### src/rtl/mem_burst_pkg.sv
// Shared types and constants for the mem_burst_master slice.
package mem_burst_pkg;

  typedef enum logic [1:0] {
    ST_IDLE  = 2'd0,
    ST_WRITE = 2'd1,
    ST_READ  = 2'd2,
    ST_DRAIN = 2'd3
  } mem_burst_state_t;

  // Read-return FIFO depth; two entries cover the RAM read latency at full rate.
  localparam int RD_FIFO_DEPTH = 2;
  localparam int RD_PTR_W      = $clog2(RD_FIFO_DEPTH);
  localparam int RD_OCC_W      = $clog2(RD_FIFO_DEPTH + 1);

endpackage

### src/rtl/mem_burst_master_if.sv
// Client command/data streams plus RAM port of the burst master.
// The master modport is the burst master's view; slave is the client/RAM side.
interface mem_burst_master_if #(
  parameter int ADDR_LINES = 10,
  parameter int LOC_SIZE   = 32,
  parameter int LEN_W      = 8
);
  logic                  cmd_valid;
  logic                  cmd_ready;
  logic                  cmd_wr;
  logic [ADDR_LINES-1:0] cmd_addr;
  logic [LEN_W-1:0]      cmd_len;

  logic                  wdata_valid;
  logic                  wdata_ready;
  logic [LOC_SIZE-1:0]   wdata;

  logic                  rdata_valid;
  logic                  rdata_ready;
  logic [LOC_SIZE-1:0]   rdata;

  logic                  busy;
  logic                  done;

  logic                  mem_en;
  logic                  mem_wr;
  logic [ADDR_LINES-1:0] mem_rd_addr;
  logic [ADDR_LINES-1:0] mem_wr_addr;
  logic [LOC_SIZE-1:0]   mem_wr_data;
  logic [LOC_SIZE-1:0]   mem_rd_data;

  modport master (
    input  cmd_valid, cmd_wr, cmd_addr, cmd_len,
    input  wdata_valid, wdata, rdata_ready, mem_rd_data,
    output cmd_ready, wdata_ready, rdata_valid, rdata, busy, done,
    output mem_en, mem_wr, mem_rd_addr, mem_wr_addr, mem_wr_data
  );

  modport slave (
    output cmd_valid, cmd_wr, cmd_addr, cmd_len,
    output wdata_valid, wdata, rdata_ready, mem_rd_data,
    input  cmd_ready, wdata_ready, rdata_valid, rdata, busy, done,
    input  mem_en, mem_wr, mem_rd_addr, mem_wr_addr, mem_wr_data
  );
endinterface

### src/rtl/mem_rd_skid.sv
// Two-entry synchronous FIFO holding RAM read words until the client takes them.
// Head word is presented on dout and stays put until popped.
module mem_rd_skid
  import mem_burst_pkg::*;
#(
  parameter int W = 32
) (
  input  logic                clk,
  input  logic                clr,
  input  logic                push,
  input  logic                pop,
  input  logic [W-1:0]        din,
  output logic [W-1:0]        dout,
  output logic [RD_OCC_W-1:0] occ,
  output logic                valid
);
  logic [W-1:0]        slot_r [RD_FIFO_DEPTH];
  logic [RD_PTR_W-1:0] wr_ptr_r;
  logic [RD_PTR_W-1:0] rd_ptr_r;
  logic [RD_OCC_W-1:0] occ_r;
  logic                push_ok_s;
  logic                pop_ok_s;

  // Qualify push/pop so the FIFO can never over- or under-run.
  always_comb begin
    push_ok_s = push && ((occ_r != RD_OCC_W'(RD_FIFO_DEPTH)) || pop);
    pop_ok_s  = pop && (occ_r != {RD_OCC_W{1'b0}});
  end

  // Storage, pointers and occupancy; clear empties and zeroes everything.
  always_ff @(posedge clk) begin
    if (clr) begin
      for (int i = 0; i < RD_FIFO_DEPTH; i++) begin
        slot_r[i] <= {W{1'b0}};
      end
      wr_ptr_r <= {RD_PTR_W{1'b0}};
      rd_ptr_r <= {RD_PTR_W{1'b0}};
      occ_r    <= {RD_OCC_W{1'b0}};
    end else begin
      if (push_ok_s) begin
        slot_r[wr_ptr_r] <= din;
        wr_ptr_r         <= wr_ptr_r + RD_PTR_W'(1);
      end
      if (pop_ok_s) begin
        rd_ptr_r <= rd_ptr_r + RD_PTR_W'(1);
      end
      occ_r <= occ_r + RD_OCC_W'(push_ok_s) - RD_OCC_W'(pop_ok_s);
    end
  end

  // Head word and status.
  always_comb begin
    dout  = slot_r[rd_ptr_r];
    occ   = occ_r;
    valid = (occ_r != {RD_OCC_W{1'b0}});
  end
endmodule

### src/rtl/mem_burst_master.sv
// Burst initiator for a one-write-port / registered-read-port RAM.
// Write bursts pass client words straight to the RAM; read bursts are issued
// against a credit so that at most two words are ever outstanding.
module mem_burst_master
  import mem_burst_pkg::*;
#(
  parameter int ADDR_LINES = 10,
  parameter int LOC_SIZE   = 32,
  parameter int LEN_W      = 8
) (
  input  logic               clk,
  input  logic               rst,
  mem_burst_master_if.master bus
);
  localparam int CREDIT_W = RD_OCC_W + 1;

  mem_burst_state_t      state_r;
  mem_burst_state_t      state_s;
  logic [ADDR_LINES-1:0] addr_r;
  logic [ADDR_LINES-1:0] addr_s;
  logic [LEN_W-1:0]      cnt_r;
  logic [LEN_W-1:0]      cnt_s;
  logic                  inflight_r;
  logic                  done_r;
  logic                  done_s;
  logic                  beat_s;
  logic                  issue_s;
  logic                  pop_s;
  logic [RD_OCC_W-1:0]   occ_s;
  logic [CREDIT_W-1:0]   credit_s;
  logic                  fifo_valid_s;
  logic [LOC_SIZE-1:0]   fifo_dout_s;

  // The RAM read word arrives the cycle after issue, which is when inflight_r is set.
  mem_rd_skid #(
    .W (LOC_SIZE)
  ) u_rd_skid (
    .clk   (clk),
    .clr   (rst),
    .push  (inflight_r),
    .pop   (pop_s),
    .din   (bus.mem_rd_data),
    .dout  (fifo_dout_s),
    .occ   (occ_s),
    .valid (fifo_valid_s)
  );

  // Words that will be held or arriving once this cycle's pop retires.
  always_comb begin
    pop_s    = fifo_valid_s && bus.rdata_ready && !rst;
    credit_s = CREDIT_W'(occ_s) + CREDIT_W'(inflight_r) - CREDIT_W'(pop_s);
  end

  // Next-state, address/count update and strobe decisions.
  always_comb begin
    state_s = state_r;
    addr_s  = addr_r;
    cnt_s   = cnt_r;
    done_s  = 1'b0;
    beat_s  = 1'b0;
    issue_s = 1'b0;
    case (state_r)
      ST_IDLE: begin
        if (bus.cmd_valid) begin
          addr_s = bus.cmd_addr;
          cnt_s  = bus.cmd_len;
          if (bus.cmd_wr) begin
            state_s = ST_WRITE;
          end else begin
            state_s = ST_READ;
          end
        end else begin
          state_s = ST_IDLE;
        end
      end
      ST_WRITE: begin
        if (bus.wdata_valid) begin
          beat_s = 1'b1;
          addr_s = addr_r + ADDR_LINES'(1);
          cnt_s  = cnt_r - LEN_W'(1);
          if (cnt_r == {LEN_W{1'b0}}) begin
            state_s = ST_IDLE;
            done_s  = 1'b1;
          end else begin
            state_s = ST_WRITE;
          end
        end else begin
          state_s = ST_WRITE;
        end
      end
      ST_READ: begin
        if (credit_s < CREDIT_W'(RD_FIFO_DEPTH)) begin
          issue_s = 1'b1;
          addr_s  = addr_r + ADDR_LINES'(1);
          cnt_s   = cnt_r - LEN_W'(1);
          if (cnt_r == {LEN_W{1'b0}}) begin
            state_s = ST_DRAIN;
          end else begin
            state_s = ST_READ;
          end
        end else begin
          state_s = ST_READ;
        end
      end
      ST_DRAIN: begin
        // Leave as the last word is popped so done lands right after it.
        if (credit_s == {CREDIT_W{1'b0}}) begin
          state_s = ST_IDLE;
          done_s  = 1'b1;
        end else begin
          state_s = ST_DRAIN;
        end
      end
      default: begin
        state_s = ST_IDLE;
      end
    endcase
  end

  // State, address, count, inflight and done registers.
  always_ff @(posedge clk) begin
    if (rst) begin
      state_r    <= ST_IDLE;
      addr_r     <= {ADDR_LINES{1'b0}};
      cnt_r      <= {LEN_W{1'b0}};
      inflight_r <= 1'b0;
      done_r     <= 1'b0;
    end else begin
      state_r    <= state_s;
      addr_r     <= addr_s;
      cnt_r      <= cnt_s;
      inflight_r <= issue_s;
      done_r     <= done_s;
    end
  end

  // Drive the bus; everything is forced quiet while rst is high.
  always_comb begin
    bus.cmd_ready   = !rst && (state_r == ST_IDLE);
    bus.wdata_ready = !rst && (state_r == ST_WRITE);
    bus.rdata_valid = !rst && fifo_valid_s;
    bus.rdata       = fifo_dout_s;
    bus.busy        = (state_r != ST_IDLE);
    bus.done        = done_r;
    bus.mem_en      = !rst && (beat_s || issue_s);
    bus.mem_wr      = !rst && beat_s;
    bus.mem_rd_addr = addr_r;
    bus.mem_wr_addr = addr_r;
    if (!rst && beat_s) begin
      bus.mem_wr_data = bus.wdata;
    end else begin
      bus.mem_wr_data = {LOC_SIZE{1'b0}};
    end
  end
endmodule

### src/flat_wrapper.sv
// flat-port wrapper written by rule: the top's interface ports become plain ports
module mem_burst_master_flat import mem_burst_pkg::*;
#(
  parameter int ADDR_LINES = 10,
  parameter int LOC_SIZE   = 32,
  parameter int LEN_W      = 8
)
  (clk, rst, bus_cmd_valid, bus_cmd_wr, bus_cmd_addr, bus_cmd_len, bus_wdata_valid, bus_wdata, bus_rdata_ready, bus_mem_rd_data, bus_cmd_ready, bus_wdata_ready, bus_rdata_valid, bus_rdata, bus_busy, bus_done, bus_mem_en, bus_mem_wr, bus_mem_rd_addr, bus_mem_wr_addr, bus_mem_wr_data);
  mem_burst_master_if #(.ADDR_LINES(ADDR_LINES), .LOC_SIZE(LOC_SIZE), .LEN_W(LEN_W)) bus_i ();
  input  logic clk;
  input  logic rst;
  input wire logic [$bits(bus_i.cmd_valid)-1:0] bus_cmd_valid;
  input wire logic [$bits(bus_i.cmd_wr)-1:0] bus_cmd_wr;
  input wire logic [$bits(bus_i.cmd_addr)-1:0] bus_cmd_addr;
  input wire logic [$bits(bus_i.cmd_len)-1:0] bus_cmd_len;
  input wire logic [$bits(bus_i.wdata_valid)-1:0] bus_wdata_valid;
  input wire logic [$bits(bus_i.wdata)-1:0] bus_wdata;
  input wire logic [$bits(bus_i.rdata_ready)-1:0] bus_rdata_ready;
  input wire logic [$bits(bus_i.mem_rd_data)-1:0] bus_mem_rd_data;
  output wire logic [$bits(bus_i.cmd_ready)-1:0] bus_cmd_ready;
  output wire logic [$bits(bus_i.wdata_ready)-1:0] bus_wdata_ready;
  output wire logic [$bits(bus_i.rdata_valid)-1:0] bus_rdata_valid;
  output wire logic [$bits(bus_i.rdata)-1:0] bus_rdata;
  output wire logic [$bits(bus_i.busy)-1:0] bus_busy;
  output wire logic [$bits(bus_i.done)-1:0] bus_done;
  output wire logic [$bits(bus_i.mem_en)-1:0] bus_mem_en;
  output wire logic [$bits(bus_i.mem_wr)-1:0] bus_mem_wr;
  output wire logic [$bits(bus_i.mem_rd_addr)-1:0] bus_mem_rd_addr;
  output wire logic [$bits(bus_i.mem_wr_addr)-1:0] bus_mem_wr_addr;
  output wire logic [$bits(bus_i.mem_wr_data)-1:0] bus_mem_wr_data;
  assign bus_i.cmd_valid = bus_cmd_valid;
  assign bus_i.cmd_wr = bus_cmd_wr;
  assign bus_i.cmd_addr = bus_cmd_addr;
  assign bus_i.cmd_len = bus_cmd_len;
  assign bus_i.wdata_valid = bus_wdata_valid;
  assign bus_i.wdata = bus_wdata;
  assign bus_i.rdata_ready = bus_rdata_ready;
  assign bus_i.mem_rd_data = bus_mem_rd_data;
  assign bus_cmd_ready = bus_i.cmd_ready;
  assign bus_wdata_ready = bus_i.wdata_ready;
  assign bus_rdata_valid = bus_i.rdata_valid;
  assign bus_rdata = bus_i.rdata;
  assign bus_busy = bus_i.busy;
  assign bus_done = bus_i.done;
  assign bus_mem_en = bus_i.mem_en;
  assign bus_mem_wr = bus_i.mem_wr;
  assign bus_mem_rd_addr = bus_i.mem_rd_addr;
  assign bus_mem_wr_addr = bus_i.mem_wr_addr;
  assign bus_mem_wr_data = bus_i.mem_wr_data;
  mem_burst_master #(.ADDR_LINES(ADDR_LINES), .LOC_SIZE(LOC_SIZE), .LEN_W(LEN_W)) u_core (.clk(clk), .rst(rst), .bus(bus_i));
endmodule
### config.mk
export PLATFORM = asap7
export DESIGN_NAME = mem_burst_master_flat
export DESIGN_NICKNAME = d
export VERILOG_FILES = /design/src/rtl/mem_burst_pkg.sv /design/src/rtl/mem_burst_master_if.sv /design/src/rtl/mem_rd_skid.sv /design/src/rtl/mem_burst_master.sv /design/src/flat_wrapper.sv
export SDC_FILE = /design/constraint.sdc
export NUM_CORES = 1
export LEC_CHECK = 0
export ABC_AREA = 1
export BUFFER_PORTS_ARGS = -buffer_cell BUFx2_ASAP7_75t_R
export CAP_MARGIN = 0
export CORE_ASPECT_RATIO = 0.5
export CORE_UTILIZATION = 45
export CORNER = TC
export CTS_BUF_LIST = BUFx4_ASAP7_75t_R
export DETAILED_ROUTE_END_ITERATION = 16
export PLACE_DENSITY = 0.84
export SETUP_SLACK_MARGIN = 2.0
export SYNTH_ARGS = -nofsm -noshare
export SYNTH_HDL_FRONTEND = slang
export SYNTH_SLANG_ARGS = --single-unit
### constraint.sdc
# times in ps, capacitances in fF
create_clock -name clk -period 630 [get_ports clk]
set_input_delay 126 -clock clk [delete_from_list [all_inputs] [get_ports clk]]
set_output_delay 126 -clock clk [all_outputs]
set_load 0.5 [all_outputs]
==> flow_summary.html, run 1 <==
<table>
<tr><th>Metric</th><th>Value</th></tr>
<tr><th colspan="2">Clock network</th></tr>
<tr><td>Post-CTS Hold Fix Bufs</td><td>0</td></tr>
<tr><td>Clk slew on worst S/H paths</td><td>around 28 ps</td></tr>
<tr><td>Clock tree from TritonCTS</td><td>built</td></tr>
<tr><td>Maximum level of the CTS H-tree</td><td>3</td></tr>
<tr><td>Number of buffers inserted by post-CTS setup repair</td><td>0</td></tr>
<tr><td>Total CTS buffers</td><td>9</td></tr>
<tr><td>Clock insertion delay at the later pin of the skew report</td><td>65 ps</td></tr>
<tr><td>Clock Path Buffers</td><td>2</td></tr>
<tr><td>Sinks on the clock net</td><td>91</td></tr>
<tr><td>Clock tree root driver cell</td><td>BUFx4</td></tr>
<tr><td>Post-CTS Resized</td><td>0</td></tr>
<tr><th colspan="2">Critical path</th></tr>
<tr><td>Worst Path Buf+Inv</td><td>2</td></tr>
<tr><td>Maximum net fanout on the critical path</td><td>15</td></tr>
<tr><td>Most repeated library cell on the critical path</td><td>BUFx2</td></tr>
<tr><td>Critical Path End Type</td><td>output pin</td></tr>
<tr><td>List of cells traversed by the critical path</td><td>BUFx2, AOI21x1, NAND2x2, XNOR2x2, NOR2x1, FAx1, AND3x1, AO21x1, BUFx2</td></tr>
<tr><td>Type of origin of the critical path</td><td>input port</td></tr>
<tr><td>Data required time at the worst endpoint</td><td>between 500 and 600 ps</td></tr>
<tr><td>Worst path top cell family by delay</td><td>simple AND/OR/NAND/NOR gates</td></tr>
<tr><td>Worst stage delay on the critical path</td><td>50 ps</td></tr>
<tr><td>Crit-path slowest cell</td><td>BUFx2</td></tr>
<tr><td>Type of the worst setup path</td><td>input port to output pin</td></tr>
<tr><td>CP arrival</td><td>404 ps</td></tr>
<tr><th colspan="2">Placement</th></tr>
<tr><td>DP Wirelength</td><td>around 1100 µm</td></tr>
<tr><td>Instance count after placement with tap cells included</td><td>749</td></tr>
<tr><td>Post-placement setup slack</td><td>between 90 and 100 ps</td></tr>
<tr><td>Total of buffers placed on input and output ports</td><td>178</td></tr>
<tr><td>Last weighted congestion value of the routability-driven placer</td><td>0.580</td></tr>
<tr><th colspan="2">Floorplan</th></tr>
<tr><td>Cell row count</td><td>32</td></tr>
<tr><td>Initial core utilization</td><td>between 40% and 50%</td></tr>
<tr><td>Top-Level Pins</td><td>179</td></tr>
<tr><td>Area enclosed by the die boundary</td><td>around 210 µm²</td></tr>
<tr><td>Die outline height</td><td>10.7 µm</td></tr>
<tr><td>Die width</td><td>~19 µm</td></tr>
<tr><td>Core Footprint</td><td>about 150 µm²</td></tr>
<tr><th colspan="2">STA</th></tr>
<tr><td>Worst Skew</td><td>about 4.5 ps</td></tr>
<tr><td>Final critical-path share of the clock period</td><td>between 80% and 90%</td></tr>
<tr><td>Headroom to the max-slew limit</td><td>between 20% and 30%</td></tr>
<tr><td>Final slew viol count</td><td>0</td></tr>
<tr><td>Final worst-path setup slack</td><td>~100 ps</td></tr>
<tr><td>Setup TNS</td><td>0 ps</td></tr>
<tr><td>Slew of the pin with the lowest slew margin</td><td>254 ps</td></tr>
<tr><td>Setup-violating endpoint count in the final report</td><td>0</td></tr>
<tr><td>Final Hold Fails</td><td>0</td></tr>
<tr><td>Period minus WS final</td><td>around 530 ps</td></tr>
<tr><td>Setup repair after global routing missed its margin</td><td>false</td></tr>
<tr><td>Max Fclk</td><td>1890 MHz</td></tr>
<tr><td>Fin Hold WS</td><td>roughly 56 ps</td></tr>
<tr><th colspan="2">Final layout</th></tr>
<tr><td>Commonest cells after routing, fill and taps aside</td><td>BUFx2, DFFHQNx1, INVx1, NOR2x1, NAND2x1</td></tr>
<tr><td>Fill cells</td><td>~800</td></tr>
<tr><td>Register cell area after layout</td><td>26.6 µm²</td></tr>
<tr><td>Antenna diode instance count</td><td>0</td></tr>
<tr><td>Commonest non-fill, non-tap cell in the layout</td><td>BUFx2</td></tr>
<tr><td>Share of final-layout standard cells stronger than drive strength 1</td><td>approximately 46%</td></tr>
<tr><td>Total area of multi-input combinational cells</td><td>~35 µm²</td></tr>
<tr><td>Area Overhead vs Synth</td><td>18.2%</td></tr>
<tr><td>Post-route non-filler standard cell count</td><td>about 770</td></tr>
<tr><td>Final #Nets</td><td>approximately 790</td></tr>
<tr><th colspan="2">Power and ir drop</th></tr>
<tr><td>Sequential share of power</td><td>45.0%</td></tr>
<tr><td>Power after layout</td><td>around 480 µW</td></tr>
<tr><td>Switching part of the total</td><td>~34%</td></tr>
<tr><td>Clock group share of total power</td><td>about a fifth</td></tr>
<tr><td>Cell internal pwr</td><td>316 µW</td></tr>
<tr><td>Proportion of power drawn by combinational gates</td><td>between 30% and 40%</td></tr>
<tr><td>Leakage power</td><td>0.0775 µW</td></tr>
<tr><td>Maximum ir drop on the vdd rail</td><td>approximately 1.6 mV</td></tr>
<tr><td>Power dissipated by switching net loads</td><td>roughly 170 µW</td></tr>
<tr><td>Power density of the placed cells</td><td>roughly 5900 mW/mm²</td></tr>
<tr><th colspan="2">Detailed routing</th></tr>
<tr><td>Number of vias per cell</td><td>between 6 and 7</td></tr>
<tr><td>Pre-antenna DRT Iters</td><td>4</td></tr>
<tr><td>Detailed-route DRC error count</td><td>0</td></tr>
<tr><td>Antenna-violating nets left</td><td>0</td></tr>
<tr><td>Total number of vias</td><td>5192</td></tr>
<tr><td>Sum of routed wire length over all layers</td><td>between 1000 and 1500 µm</td></tr>
<tr><td>Routed wire per std cell</td><td>~1.9 µm</td></tr>
<tr><td>Violation count after the first detailed-route iteration</td><td>146</td></tr>
<tr><th colspan="2">Global route</th></tr>
<tr><td>M2 track demand over resource in global routing</td><td>16.5%</td></tr>
<tr><td>First-pass GRT wire length</td><td>2260 µm</td></tr>
<tr><td>Aggregate global-route resource usage</td><td>under 10%</td></tr>
<tr><td>M4 capacity usage during global routing</td><td>under 10%</td></tr>
<tr><td>Most heavily used metal layer in global routing</td><td>M2</td></tr>
<tr><td>Number of global-route vias before repair</td><td>5101</td></tr>
<tr><td>Gr ovfl total</td><td>0</td></tr>
<tr><td>Maximum number of pins on one net before global-route repair</td><td>between 40 and 50</td></tr>
<tr><td>M3 GRT Util</td><td>16.4%</td></tr>
<tr><th colspan="2">Yosys</th></tr>
<tr><td>Number of register bits inferred by synthesis</td><td>a little over 90</td></tr>
<tr><td>Yosys warning total</td><td>1</td></tr>
<tr><td>Synthesized instance count</td><td>between 500 and 600</td></tr>
<tr><td>Area of the mapped netlist</td><td>68.7 µm²</td></tr>
<tr><td>Part of the Yosys area used for sequential elements</td><td>approximately two fifths</td></tr>
<tr><td>Number of distinct library cell variants in the gate-level netlist after synthesis</td><td>28</td></tr>
<tr><td>Synthesized net count</td><td>between 600 and 700</td></tr>
<tr><td>Synthesized area divided by synthesized cell count</td><td>approximately 0.13 µm²</td></tr>
<tr><th colspan="2">Hold path</th></tr>
<tr><td>Worst min path class</td><td>register to register</td></tr>
<tr><th colspan="2">Run</th></tr>
<tr><td>Number of maximum-capacitance constraint violations</td><td>0</td></tr>
<tr><th colspan="2">Status</th></tr>
<tr><td>Outcome</td><td>completed</td></tr>
</table>
-- worst paths after layout --
path,startpoint,endpoint,slack [ps],cells after the start
hold reg to reg,u_core.bus.mem_rd_addr[5]$_SDFFE_PP0P_,u_core.bus.mem_rd_addr[5]$_SDFFE_PP0P_,56,1
setup reg to reg,u_core.state_r[0]$_SDFF_PP0_,u_core.bus.mem_rd_addr[9]$_SDFFE_PP0P_,214,7
setup / recovery,rst,bus_mem_en,100,9
hold / removal,u_core.bus.mem_rd_addr[5]$_SDFFE_PP0P_,u_core.bus.mem_rd_addr[5]$_SDFFE_PP0P_,56,1
-- cell families (layout without fill, tap and decap cells) --
family	after synthesis	after routing	share of synthesized area, %
adders and majority gates	1	1	0.297
xor gates and xnor gates	4	4	0.934
DFF	91	91	38.6
AOI/OAI and AO/OA	171	171	27.8
buffers and inverters	114	266	10.4
and+or+nand+nor	168	168	22.0
-- stage by stage --
step | cell area [µm²] | utilization (%)
global placement | 79.8 | 52.9
finish | 81.2 | 53.9
detailed placement | 79.8 | 52.9
global route | 81.2 | 53.9
floorplan | 68.7 | -
CTS | 81.2 | 53.9
-- worst reg2reg max path: stages (launching register included) --
cell	delay (ps)
DFFHQNx1	83
XNOR2x2	64
INVx1	125
NOR2x1	54
AO21x1	33
NOR2x1	15
NAND2x1	14
AOI21x1	13
-- Yosys cell counts --
cell type | n | area (µm²)
AND2x2 | 11 | 0.962
AOI21x1 | 21 | 2.45
OA21x2 | 43 | 4.39
NAND2x2 | 1 | 0.146
BUFx2 | 35 | 2.55
OA211x2 | 1 | 0.117
AND4x1 | 1 | 0.102
AOI211x1 | 1 | 0.175
INVx1 | 68 | 2.97
FAx1 | 1 | 0.204
AND3x1 | 44 | 3.85
XNOR2x2 | 2 | 0.321
DFFHQNx1 | 91 | 26.5
AND2x4 | 1 | 0.146
XOR2x2 | 2 | 0.321
NOR2x2 | 1 | 0.146
OAI21x1 | 17 | 1.98
NAND2x1 | 48 | 4.20
AO21x1 | 26 | 2.27
NAND3x1 | 3 | 0.481
AO21x2 | 30 | 3.06
AO22x2 | 30 | 4.37
BUFx6f | 2 | 0.292
BUFx3 | 6 | 0.525
BUFx12f | 3 | 0.787
AO22x1 | 2 | 0.262
NOR2x1 | 53 | 4.64
OR3x1 | 5 | 0.437
-- sequential cells by signal (all words and copies together) (netlist names), named ones only --
name / count
u_core.u_rd_skid.rd_ptr_r: 1
u_core.inflight_r: 1
u_core.state_r: 2
u_core.bus.done: 1
u_core.u_rd_skid.slot_r: 64
u_core.bus.mem_rd_addr: 10
u_core.cnt_r: 8
u_core.u_rd_skid.wr_ptr_r: 1
u_core.u_rd_skid.occ: 2
-- final cells by class --
type / count / area share, %
clock buffer: 9 / 1.13
clock inverter: 7 / 0.646
timing repair buffer: 182 / 16.4
inverter: 68 / 3.66
sequential: 91 / 32.7
multi-input combinational: 344 / 43.2
tap: 64 / 2.30
-- per-layer routing --
metal / vias to the layer above / routed length (µm) / part of all wire [%]
M4: 162 / 113 / 7.9
M7: - / 0 / 0
M1: 2087 / - / -
M5: 0 / 142 / 10
M2: 2645 / 513 / 36
M6: 0 / 0 / 0
M3: 298 / 653 / 46
-- power by group through the flow --
stage,clock network [µW],logic [µW],registers [µW]
6_report,89.9,175,217
3_5_place_dp,0,175,225
3_3_place_gp,0,174,224
5_1_grt,96.8,184,218
4_1_cts,91.7,176,217
2_1_floorplan,0,144,220
No activity file was read; power rests on OpenSTA's default activity.
==> inputs of run 2 (changes only) <==
--- a/config.mk
+++ b/config.mk
@@ -13,7 +13,7 @@
 export CORNER = TC
 export CTS_BUF_LIST = BUFx4_ASAP7_75t_R
 export DETAILED_ROUTE_END_ITERATION = 16
-export PLACE_DENSITY = 0.84
+export PLACE_DENSITY = 0.87
 export SETUP_SLACK_MARGIN = 2.0
 export SYNTH_ARGS = -nofsm -noshare
 export SYNTH_HDL_FRONTEND = slang
==> constraint.sdc (replaced) <==
# times in ps, capacitances in fF
create_clock -name clk -period 450 [get_ports clk]
set_input_delay 90 -clock clk [delete_from_list [all_inputs] [get_ports clk]]
set_output_delay 90 -clock clk [all_outputs]
set_load 0.5 [all_outputs]
==> run 2 against run 1 <==
Compared with the run above:
- core utilization grew 0.43 points
- sequential share of layout area decreased by 0.26 points
- largest power group unchanged
- largest cell class unchanged
- cell count is 0.92% higher
- clock-buffer cell count increased by 2
- worst setup slack got worse by 73 ps
- critical endpoint unchanged
- power up 40%
- critical path type is now register to output pin
==> flow_summary.html, run 2 (same netlist as run 1, synthesis figures left out) <==
<table>
<tr><th>Metric</th><th>Value</th></tr>
<tr><th colspan="2">Status</th></tr>
<tr><td>Outcome</td><td>completed</td></tr>
<tr><th colspan="2">Detailed routing</th></tr>
<tr><td>Number of vias per cell</td><td>6.72 (-0.98%)</td></tr>
<tr><td>Total number of vias</td><td>5188 (-0.077%)</td></tr>
<tr><td>Total M3 wirelength after detailed routing</td><td>662 µm (+1.4%)</td></tr>
<tr><td>Top layer reached by signal wires</td><td>M5</td></tr>
<tr><td>Sum of routed wire length over all layers</td><td>1410 µm (-0.84%)</td></tr>
<tr><td>Pre-antenna DRT Iters</td><td>3 (-1)</td></tr>
<tr><td>Routed wire per std cell</td><td>1.83 µm (-1.7%)</td></tr>
<tr><td>Wire length the detailed router placed on M2</td><td>503 µm (-1.9%)</td></tr>
<tr><td>Detailed-route DRC error count</td><td>0 (unchanged)</td></tr>
<tr><td>M4 Wirelength</td><td>107 µm (-5.3%)</td></tr>
<tr><td>Antenna-violating nets left</td><td>0 (unchanged)</td></tr>
<tr><td>Violation count after the first detailed-route iteration</td><td>134 (-8.2%)</td></tr>
<tr><th colspan="2">Floorplan</th></tr>
<tr><td>Cell row count</td><td>32 (unchanged)</td></tr>
<tr><td>Core Footprint</td><td>151 µm² (unchanged)</td></tr>
<tr><td>Die width</td><td>19.5 µm (unchanged)</td></tr>
<tr><td>Area enclosed by the die boundary</td><td>209 µm² (unchanged)</td></tr>
<tr><td>Top-Level Pins</td><td>179 (unchanged)</td></tr>
<tr><td>Die outline height</td><td>10.7 µm (unchanged)</td></tr>
<tr><td>Initial core utilization</td><td>45.6% (unchanged)</td></tr>
<tr><th colspan="2">Hold path</th></tr>
<tr><td>Startpoint of the lowest-slack hold path</td><td>bus_mem_rd_data[2]</td></tr>
<tr><td>Worst min path class</td><td>input port to register</td></tr>
<tr><th colspan="2">STA</th></tr>
<tr><td>Max Fclk</td><td>2370 MHz</td></tr>
<tr><td>Slew of the pin with the lowest slew margin</td><td>193 ps (-61.3 ps)</td></tr>
<tr><td>Period minus WS final</td><td>roughly 420 ps</td></tr>
<tr><td>Setup TNS</td><td>0 ps (unchanged)</td></tr>
<tr><td>Worst Skew</td><td>4.05 ps (-0.497 ps)</td></tr>
<tr><td>Final Hold Fails</td><td>0 (unchanged)</td></tr>
<tr><td>Setup repair after global routing missed its margin</td><td>false</td></tr>
<tr><td>Final slew viol count</td><td>0 (unchanged)</td></tr>
<tr><td>Final critical-path share of the clock period</td><td>93.9%</td></tr>
<tr><td>Headroom to the max-slew limit</td><td>39.7% (+19 points)</td></tr>
<tr><td>Setup-violating endpoint count in the final report</td><td>0 (unchanged)</td></tr>
<tr><th colspan="2">Clock network</th></tr>
<tr><td>Clock insertion delay at the later pin of the skew report</td><td>64 ps (about the same)</td></tr>
<tr><td>Total CTS buffers</td><td>9 (unchanged)</td></tr>
<tr><td>Number of buffers inserted by post-CTS setup repair</td><td>0 (unchanged)</td></tr>
<tr><td>Post-CTS Hold Fix Bufs</td><td>0 (unchanged)</td></tr>
<tr><td>Maximum level of the CTS H-tree</td><td>3 (unchanged)</td></tr>
<tr><td>Clock Path Buffers</td><td>2 (unchanged)</td></tr>
<tr><td>Clk slew on worst S/H paths</td><td>27 ps (about the same)</td></tr>
<tr><td>Sinks on the clock net</td><td>91 (unchanged)</td></tr>
<tr><td>Clock tree root driver cell</td><td>BUFx4</td></tr>
<tr><td>Clock tree from TritonCTS</td><td>built</td></tr>
<tr><td>Post-CTS Resized</td><td>0 (unchanged)</td></tr>
<tr><th colspan="2">Critical path</th></tr>
<tr><td>Maximum net fanout on the critical path</td><td>6 (-9)</td></tr>
<tr><td>Worst stage delay on the critical path</td><td>60 ps (+10 ps)</td></tr>
<tr><td>Type of origin of the critical path</td><td>register</td></tr>
<tr><td>Data required time at the worst endpoint</td><td>360 ps (-144 ps)</td></tr>
<tr><td>Worst reg2reg startpoint</td><td>u_core.u_rd_skid.occ[1]$_SDFF_PP0_</td></tr>
<tr><td>CP arrival</td><td>332 ps (-71 ps)</td></tr>
<tr><td>List of cells traversed by the critical path</td><td>AOI21x1, NAND2x2, XNOR2x2, NOR2x1, FAx1, AND3x1, AO21x1, BUFx2</td></tr>
<tr><td>Crit-path slowest cell</td><td>DFFHQNx1</td></tr>
<tr><td>Type of the worst setup path</td><td>register to output pin</td></tr>
<tr><td>Critical Path End Type</td><td>output pin</td></tr>
<tr><td>Start point of the critical path</td><td>u_core.u_rd_skid.occ[1]$_SDFF_PP0_</td></tr>
<tr><th colspan="2">Placement</th></tr>
<tr><td>Last weighted congestion value of the routability-driven placer</td><td>0.559 (-3.6%)</td></tr>
<tr><td>DP Wirelength</td><td>1070 µm (+1.8%)</td></tr>
<tr><td>Total of buffers placed on input and output ports</td><td>178 (unchanged)</td></tr>
<tr><td>Cell Area, Placed</td><td>80.4 µm² (+0.73%)</td></tr>
<tr><th colspan="2">Global route</th></tr>
<tr><td>Number of global-route vias before repair</td><td>5066 (-0.69%)</td></tr>
<tr><td>Maximum number of pins on one net before global-route repair</td><td>34 (-17%)</td></tr>
<tr><td>Aggregate global-route resource usage</td><td>8.16% (-0.094 points)</td></tr>
<tr><td>First-pass GRT wire length</td><td>2240 µm (-1.1%)</td></tr>
<tr><td>Gr ovfl total</td><td>0 (unchanged)</td></tr>
<tr><th colspan="2">Final layout</th></tr>
<tr><td>Area Overhead vs Synth</td><td>19.1%</td></tr>
<tr><td>Fill cells</td><td>780 (-5.0%)</td></tr>
<tr><td>Commonest non-fill, non-tap cell in the layout</td><td>BUFx2</td></tr>
<tr><td>Antenna diode instance count</td><td>0 (unchanged)</td></tr>
<tr><td>Max reg flops</td><td>64 (unchanged)</td></tr>
<tr><td>Reg with most FFs</td><td>u_core.u_rd_skid.slot_r</td></tr>
<tr><td>Commonest cells after routing, fill and taps aside</td><td>BUFx2, DFFHQNx1, INVx1, NOR2x1, NAND2x1</td></tr>
<tr><td>Final #Nets</td><td>792 (+0.89%)</td></tr>
<tr><td>Share of final-layout standard cells stronger than drive strength 1</td><td>46.5% (+0.53 points)</td></tr>
<tr><td>Post-Layout Inst Area</td><td>81.9 µm² (+0.79%)</td></tr>
<tr><th colspan="2">Power and ir drop</th></tr>
<tr><td>Power after layout</td><td>676 µW (+40%)</td></tr>
<tr><td>Leakage power</td><td>0.0786 µW (+1.4%)</td></tr>
<tr><td>Power density of the placed cells</td><td>8250 mW/mm² (+39%)</td></tr>
<tr><td>Maximum ir drop on the vdd rail</td><td>2.04 mV (+27%)</td></tr>
<tr><th colspan="2">Run</th></tr>
<tr><td>Number of maximum-capacitance constraint violations</td><td>0 (unchanged)</td></tr>
</table>
run 2: cell count changes in the layout (fill, tap and decap cells not counted):
cell    change
BUFx6f      +1
BUFx4       +2
INVx2       +3
INVx3       -2
INVx4       -3
BUFx3       +6
run 2: power breakdown:
part	switching [µW]	internal [µW]	total (µW)
Clock	77.4	46.7	124
Sequential	23.0	279	302
Combinational	126	123	249
Total	226	449	676
run 2: area by class of cell:
type	instances	area, µm²	share of cell area [%]
clock buffer	11	1.12	1.37
clock inverter	5	0.292	0.356
inverter	68	2.97	3.63
multi-input combinational	344	35.1	42.8
sequential	91	26.6	32.4
tap	64	1.87	2.28
timing repair buffer	189	14.0	17.1
run 2: final timing paths:
check | end | slack [ps] | cells past startpoint
setup reg to reg | u_core.bus.mem_rd_addr[4]$_SDFFE_PP0P_ | 94 | 11
hold / removal | u_core.u_rd_skid.slot_r[1][2]$_SDFFCE_PN0P_ | 45 | 2
hold reg to reg | u_core.bus.mem_rd_addr[5]$_SDFFE_PP0P_ | 56 | 1
setup / recovery | bus_mem_en | 28 | 8
run 2: critical path: cells and delay by family, from the launching register on:
| family | cells | cell delay [ps] |
|---|---|---|
| AND/OR/NAND/NOR | 3 | 73 |
| buffers and inverters | 1 | 18 |
| AO/OA/AOI/OAI | 2 | 46 |
| adder cells (fa/ha/maj) | 1 | 36 |
| flip-flops | 1 | 60 |
| XOR/XNOR | 1 | 36 |
run 2: metal layers:
layer | track usage [%] | up-vias
M7 | 0 | -
M6 | 0 | 0
M5 | 4.46 | 0
M4 | 2.83 | 160
M3 | 16.2 | 298
M2 | 16.6 | 2629
M1 | - | 2101
run 2: metrics by stage:
step | hold slack [ps] | cells | utilization, % | worst slack [ps]
CTS | 44.4 | 771 | 54.3 | 6.35
detailed placement | 56.9 | 755 | 53.3 | 36.4
global placement | 56.5 | 755 | 53.3 | 42.4
floorplan | 54.5 | 549 | - | 59.9
finish | 44.8 | 772 | 54.3 | 27.5
global route | 41.3 | 772 | 54.3 | 8.66
==> inputs of run 3 (changes only) <==
--- a/config.mk
+++ b/config.mk
@@ -5,15 +5,15 @@
 export SDC_FILE = /design/constraint.sdc
 export NUM_CORES = 1
 export LEC_CHECK = 0
-export ABC_AREA = 1
 export BUFFER_PORTS_ARGS = -buffer_cell BUFx2_ASAP7_75t_R
-export CAP_MARGIN = 0
+export CAP_MARGIN = 30
 export CORE_ASPECT_RATIO = 0.5
 export CORE_UTILIZATION = 45
 export CORNER = TC
 export CTS_BUF_LIST = BUFx4_ASAP7_75t_R
+export CTS_CLUSTER_SIZE = 8
 export DETAILED_ROUTE_END_ITERATION = 16
-export PLACE_DENSITY = 0.87
+export PLACE_DENSITY = 0.86
 export SETUP_SLACK_MARGIN = 2.0
 export SYNTH_ARGS = -nofsm -noshare
 export SYNTH_HDL_FRONTEND = slang
==> run 3 against run 2 <==
Compared with the run above:
- register-to-register slack lost 68 ps
- synthesized cell count grew 4.6%
- area after synthesis grew 1.7%
- wire length grew 2.3%
- die area grew 1.5%
- cell count grew 3.5%
- sequential power shrank 7.9%
- largest power group unchanged
- clock power grew 7%
- clock skew grew 0.87 ps
- worst setup slack lost 21 ps
- global-route usage grew 0.25 points
- first-iteration DRC count shrank 38%
==> flow_summary.html, run 3 <==
<table>
<tr><th>Metric</th><th>Value</th></tr>
<tr><th colspan="2">Critical path</th></tr>
<tr><td>Depth of the worst register-to-register path</td><td>12 (+1)</td></tr>
<tr><td>Slack of the worst reg-to-reg path</td><td>26 ps (-68 ps)</td></tr>
<tr><td>List of cells traversed by the critical path</td><td>BUFx2, BUFx4f, NOR2x1, AND3x1, BUFx3, AND2x2, BUFx2</td></tr>
<tr><td>Worst reg2reg startpoint</td><td>u_core.u_rd_skid.occ[1]$_SDFF_PP0_</td></tr>
<tr><td>Type of origin of the critical path</td><td>input port</td></tr>
<tr><td>CP arrival</td><td>354 ps (+21 ps)</td></tr>
<tr><td>Type of the worst setup path</td><td>input port to output pin</td></tr>
<tr><td>Critical Path End Type</td><td>output pin</td></tr>
<tr><td>Start point of the critical path</td><td>rst</td></tr>
<tr><td>Worst stage delay on the critical path</td><td>62 ps (+2 ps)</td></tr>
<tr><td>Crit-path slowest cell</td><td>BUFx4f</td></tr>
<tr><td>Data required time at the worst endpoint</td><td>360 ps (about the same)</td></tr>
<tr><td>Most repeated library cell on the critical path</td><td>BUFx2</td></tr>
<tr><td>Maximum net fanout on the critical path</td><td>50 (+44)</td></tr>
<tr><td>Capturing point of the worst reg2reg path</td><td>u_core.cnt_r[4]$_SDFFE_PP0P_</td></tr>
<tr><th colspan="2">Power and ir drop</th></tr>
<tr><td>Power dissipated by switching net loads</td><td>178 µW (-21%)</td></tr>
<tr><td>Maximum ir drop on the vdd rail</td><td>1.69 mV (-17%)</td></tr>
<tr><td>Clock group share of total power</td><td>23.5% (+5.1 points)</td></tr>
<tr><td>Cell internal pwr</td><td>386 µW (-14%)</td></tr>
<tr><td>Sequential share of power</td><td>49.3% (+4.5 points)</td></tr>
<tr><td>Proportion of power drawn by combinational gates</td><td>27.2% (-9.7 points)</td></tr>
<tr><td>Power density of the placed cells</td><td>6660 mW/mm² (-19%)</td></tr>
<tr><td>Leakage power</td><td>0.0855 µW (+8.7%)</td></tr>
<tr><td>Switching part of the total</td><td>31.6% (-1.9 points)</td></tr>
<tr><th colspan="2">Clock network</th></tr>
<tr><td>Clk slew on worst S/H paths</td><td>30 ps (+3 ps)</td></tr>
<tr><td>Maximum level of the CTS H-tree</td><td>3 (unchanged)</td></tr>
<tr><td>Post-CTS Hold Fix Bufs</td><td>0 (unchanged)</td></tr>
<tr><td>Clock tree from TritonCTS</td><td>built</td></tr>
<tr><td>Clock insertion delay at the later pin of the skew report</td><td>65 ps (about the same)</td></tr>
<tr><td>Clock Path Buffers</td><td>2 (unchanged)</td></tr>
<tr><td>Sinks on the clock net</td><td>91 (unchanged)</td></tr>
<tr><td>Clock tree root driver cell</td><td>BUFx4</td></tr>
<tr><td>Total CTS buffers</td><td>9 (unchanged)</td></tr>
<tr><th colspan="2">Detailed routing</th></tr>
<tr><td>Sum of routed wire length over all layers</td><td>1440 µm (+2.3%)</td></tr>
<tr><td>Number of vias per cell</td><td>6.74 (+0.31%)</td></tr>
<tr><td>Routed wire per std cell</td><td>1.80 µm (-1.2%)</td></tr>
<tr><td>Detailed-route DRC error count</td><td>0 (unchanged)</td></tr>
<tr><td>Total number of vias</td><td>5386 (+3.8%)</td></tr>
<tr><td>Top layer reached by signal wires</td><td>M5</td></tr>
<tr><td>Violation count after the first detailed-route iteration</td><td>83 (-38%)</td></tr>
<tr><td>M4 Wirelength</td><td>151 µm (+41%)</td></tr>
<tr><td>Total M3 wirelength after detailed routing</td><td>672 µm (+1.5%)</td></tr>
<tr><td>Wire length the detailed router placed on M2</td><td>514 µm (+2.2%)</td></tr>
<tr><td>Antenna-violating nets left</td><td>0 (unchanged)</td></tr>
<tr><td>Pre-antenna DRT Iters</td><td>4 (+1)</td></tr>
<tr><th colspan="2">Status</th></tr>
<tr><td>Outcome</td><td>completed</td></tr>
<tr><th colspan="2">Floorplan</th></tr>
<tr><td>Die outline height</td><td>10.8 µm (+0.71%)</td></tr>
<tr><td>Area enclosed by the die boundary</td><td>212 µm² (+1.5%)</td></tr>
<tr><td>Core Footprint</td><td>152 µm² (+0.62%)</td></tr>
<tr><td>Die width</td><td>19.6 µm (+0.78%)</td></tr>
<tr><td>Cell row count</td><td>32 (unchanged)</td></tr>
<tr><td>Initial core utilization</td><td>46.1% (+0.51 points)</td></tr>
<tr><td>Top-Level Pins</td><td>179 (unchanged)</td></tr>
<tr><th colspan="2">Run</th></tr>
<tr><td>Number of maximum-capacitance constraint violations</td><td>0 (unchanged)</td></tr>
<tr><th colspan="2">Yosys</th></tr>
<tr><td>Most instantiated flip-flop cell in the synthesis netlist</td><td>DFFHQNx1</td></tr>
<tr><td>Area of the mapped netlist</td><td>69.9 µm² (+1.7%)</td></tr>
<tr><td>Synth async-reset ratio</td><td>0% (unchanged)</td></tr>
<tr><td>Synthesized instance count</td><td>574 (+4.6%)</td></tr>
<tr><td>Top cells by area, synth</td><td>DFFHQNx1, OA21x2, NAND2x1</td></tr>
<tr><td>Cell accounting for the most synthesized area</td><td>DFFHQNx1</td></tr>
<tr><td>Number of distinct library cell variants in the gate-level netlist after synthesis</td><td>28 (unchanged)</td></tr>
<tr><td>Top cell type's share of synthesized area</td><td>38.0% (-0.66 points)</td></tr>
<tr><td>Yosys warning total</td><td>1 (unchanged)</td></tr>
<tr><td>Synth cell count leaders</td><td>DFFHQNx1, INVx1, OA21x2</td></tr>
<tr><td>Synthesized area divided by synthesized cell count</td><td>0.122 µm² (-2.7%)</td></tr>
<tr><td>Part of the Yosys area used for sequential elements</td><td>38.0% (-0.66 points)</td></tr>
<tr><td>Library cell with the highest instance count after synthesis</td><td>DFFHQNx1</td></tr>
<tr><td>Number of register bits inferred by synthesis</td><td>91 (unchanged)</td></tr>
<tr><td>Synthesized net count</td><td>663 (+3.9%)</td></tr>
<tr><th colspan="2">Final layout</th></tr>
<tr><td>Area Overhead vs Synth</td><td>21.1%</td></tr>
<tr><td>Final #Nets</td><td>819 (+3.4%)</td></tr>
<tr><td>Commonest cells after routing, fill and taps aside</td><td>BUFx2, DFFHQNx1, INVx1, OA21x2, NAND2x1</td></tr>
<tr><td>Post-route non-filler standard cell count</td><td>799 (+3.5%)</td></tr>
<tr><td>Fill cells</td><td>807 (+3.5%)</td></tr>
<tr><td>Share of final-layout standard cells stronger than drive strength 1</td><td>47.3% (+0.88 points)</td></tr>
<tr><td>Antenna diode instance count</td><td>0 (unchanged)</td></tr>
<tr><td>Max reg flops</td><td>64 (unchanged)</td></tr>
<tr><td>Reg with most FFs</td><td>u_core.u_rd_skid.slot_r</td></tr>
<tr><td>Post-Layout Inst Area</td><td>84.6 µm² (+3.4%)</td></tr>
<tr><td>Commonest non-fill, non-tap cell in the layout</td><td>BUFx2</td></tr>
<tr><th colspan="2">Placement</th></tr>
<tr><td>Last weighted congestion value of the routability-driven placer</td><td>0.576 (+3.0%)</td></tr>
<tr><td>DP Wirelength</td><td>1050 µm (-2.1%)</td></tr>
<tr><td>Instance count after placement with tap cells included</td><td>777 (+2.9%)</td></tr>
<tr><td>Total of buffers placed on input and output ports</td><td>178 (unchanged)</td></tr>
<tr><td>Post-placement setup slack</td><td>-0.576 ps (-37.0 ps)</td></tr>
<tr><td>Cell Area, Placed</td><td>82.1 µm² (+2.2%)</td></tr>
<tr><th colspan="2">STA</th></tr>
<tr><td>Period minus WS final</td><td>444 ps (+21.3 ps)</td></tr>
<tr><td>Setup repair after global routing missed its margin</td><td>true</td></tr>
<tr><td>Final critical-path share of the clock period</td><td>98.6% (+4.7 points)</td></tr>
<tr><td>Slew of the pin with the lowest slew margin</td><td>166 ps (-26.8 ps)</td></tr>
<tr><td>Headroom to the max-slew limit</td><td>48.1% (+8.4 points)</td></tr>
<tr><td>Final slew viol count</td><td>0 (unchanged)</td></tr>
<tr><td>Final worst-path setup slack</td><td>6.21 ps (-21.3 ps)</td></tr>
<tr><td>Worst Skew</td><td>4.91 ps (+0.866 ps)</td></tr>
<tr><td>Final Hold Fails</td><td>0 (unchanged)</td></tr>
<tr><td>Setup-violating endpoint count in the final report</td><td>0 (unchanged)</td></tr>
<tr><td>Max Fclk</td><td>2250 MHz (-4.8%)</td></tr>
<tr><th colspan="2">Global route</th></tr>
<tr><td>Maximum number of pins on one net before global-route repair</td><td>65 (+91%)</td></tr>
<tr><td>Aggregate global-route resource usage</td><td>8.41% (+0.25 points)</td></tr>
<tr><td>Number of global-route vias before repair</td><td>5220 (+3.0%)</td></tr>
<tr><td>Gr ovfl total</td><td>0 (unchanged)</td></tr>
<tr><td>First-pass GRT wire length</td><td>2320 µm (+3.8%)</td></tr>
<tr><th colspan="2">Hold path</th></tr>
<tr><td>Hold path cells</td><td>2 (unchanged)</td></tr>
<tr><td>Hold worst-path end</td><td>u_core.u_rd_skid.slot_r[0][30]$_SDFFCE_PN0P_</td></tr>
<tr><td>Startpoint of the lowest-slack hold path</td><td>bus_mem_rd_data[30]</td></tr>
<tr><td>Worst min path class</td><td>input port to register</td></tr>
</table>
==> run 3: cell count changes in the layout (fill, tap and decap cells not counted), sizes merged, moves of 10 or more <==
| cell | delta |
|---|---|
| AND2 | +33 |
| OAI21 | +21 |
| AO21 | -25 |
| AND3 | -32 |
| INV | +22 |
| NOR2 | -50 |
| OA21 | +30 |
| AOI21 | -10 |
==> run 3: power groups by stage <==
stage / sequential (µW) / combinational [µW] / clock [µW]
final: 278 / 153 / 133
after global routing: 279 / 162 / 141
after CTS: 278 / 153 / 135
after detailed placement: 289 / 151 / 0
after global placement: 288 / 149 / 0
after floorplan: 284 / 117 / 0
==> run 3: kinds of logic after synthesis <==
kind of cell | synth area share, %
simple gates | 17.1
xor+xnor | 1.15
buf+inv | 11.0
compound gates | 32.4
fa+ha+maj | 0.292
flops | 38.0
==> run 3: critical path: cells and delay by family <==
kind          cells  cell delay (ps)
buf+inv           4              137
simple gates      3               98
==> run 3: per-layer routing <==
metal / track usage [%] / up-vias
M6: 0 / 0
M1: - / 2195
M4: 3.57 / 131
M3: 16.5 / 347
M2: 17.3 / 2713
M7: 0 / -
M5: 3.86 / 0
==> run 3: per-stage QoR <==
| stage | setup TNS (ps) | hold slack [ps] | utilization [%] | total power, µW |
|---|---|---|---|---|
| finish | 0 | 41.6 | 55.8 | 564 |
| global route | -5.59 | 36.5 | 55.8 | 582 |
| global placement | 0 | 65.0 | 54.2 | 438 |
| CTS | 0 | 39.3 | 55.5 | 566 |
| floorplan | 0 | 62.1 | - | 401 |
| detailed placement | -2.73 | 66.1 | 54.2 | 440 |
==> run 3: worst max path at each step <==
stage	end	slack [ps]	depth (start not counted)
floorplan	u_core.bus.mem_rd_addr[2]$_SDFFE_PP0P_	6	11
global placement	bus_mem_wr_data[31]	4	7
detailed placement	bus_mem_wr_data[26]	-0.6	7
CTS	bus_mem_en	1	8
global route	bus_mem_en	-6	8
finish	bus_mem_wr_data[14]	6	7
==> run 3: layout make-up <==
class | instances | area, µm² | area share, %
multi-input cells | 344 | 35.8 | 42.3
flip-flops and latches | 91 | 26.6 | 31.4
repair buffers | 195 | 14.7 | 17.4
inverters | 89 | 3.89 | 4.60
well taps | 64 | 1.87 | 2.21
clock buffers | 9 | 0.919 | 1.09
clock inverters | 7 | 0.831 | 0.982
==> run 3: repair_timing <==
action / in CTS / in global routing
endpoints found under the setup margin: 33 / 2
endpoints found under the hold margin: 0 / 0
setup buffers: 2 / 4
pin swaps: 2 / 4
cloned: 0 / 0
gates resized for setup: 3 / 3
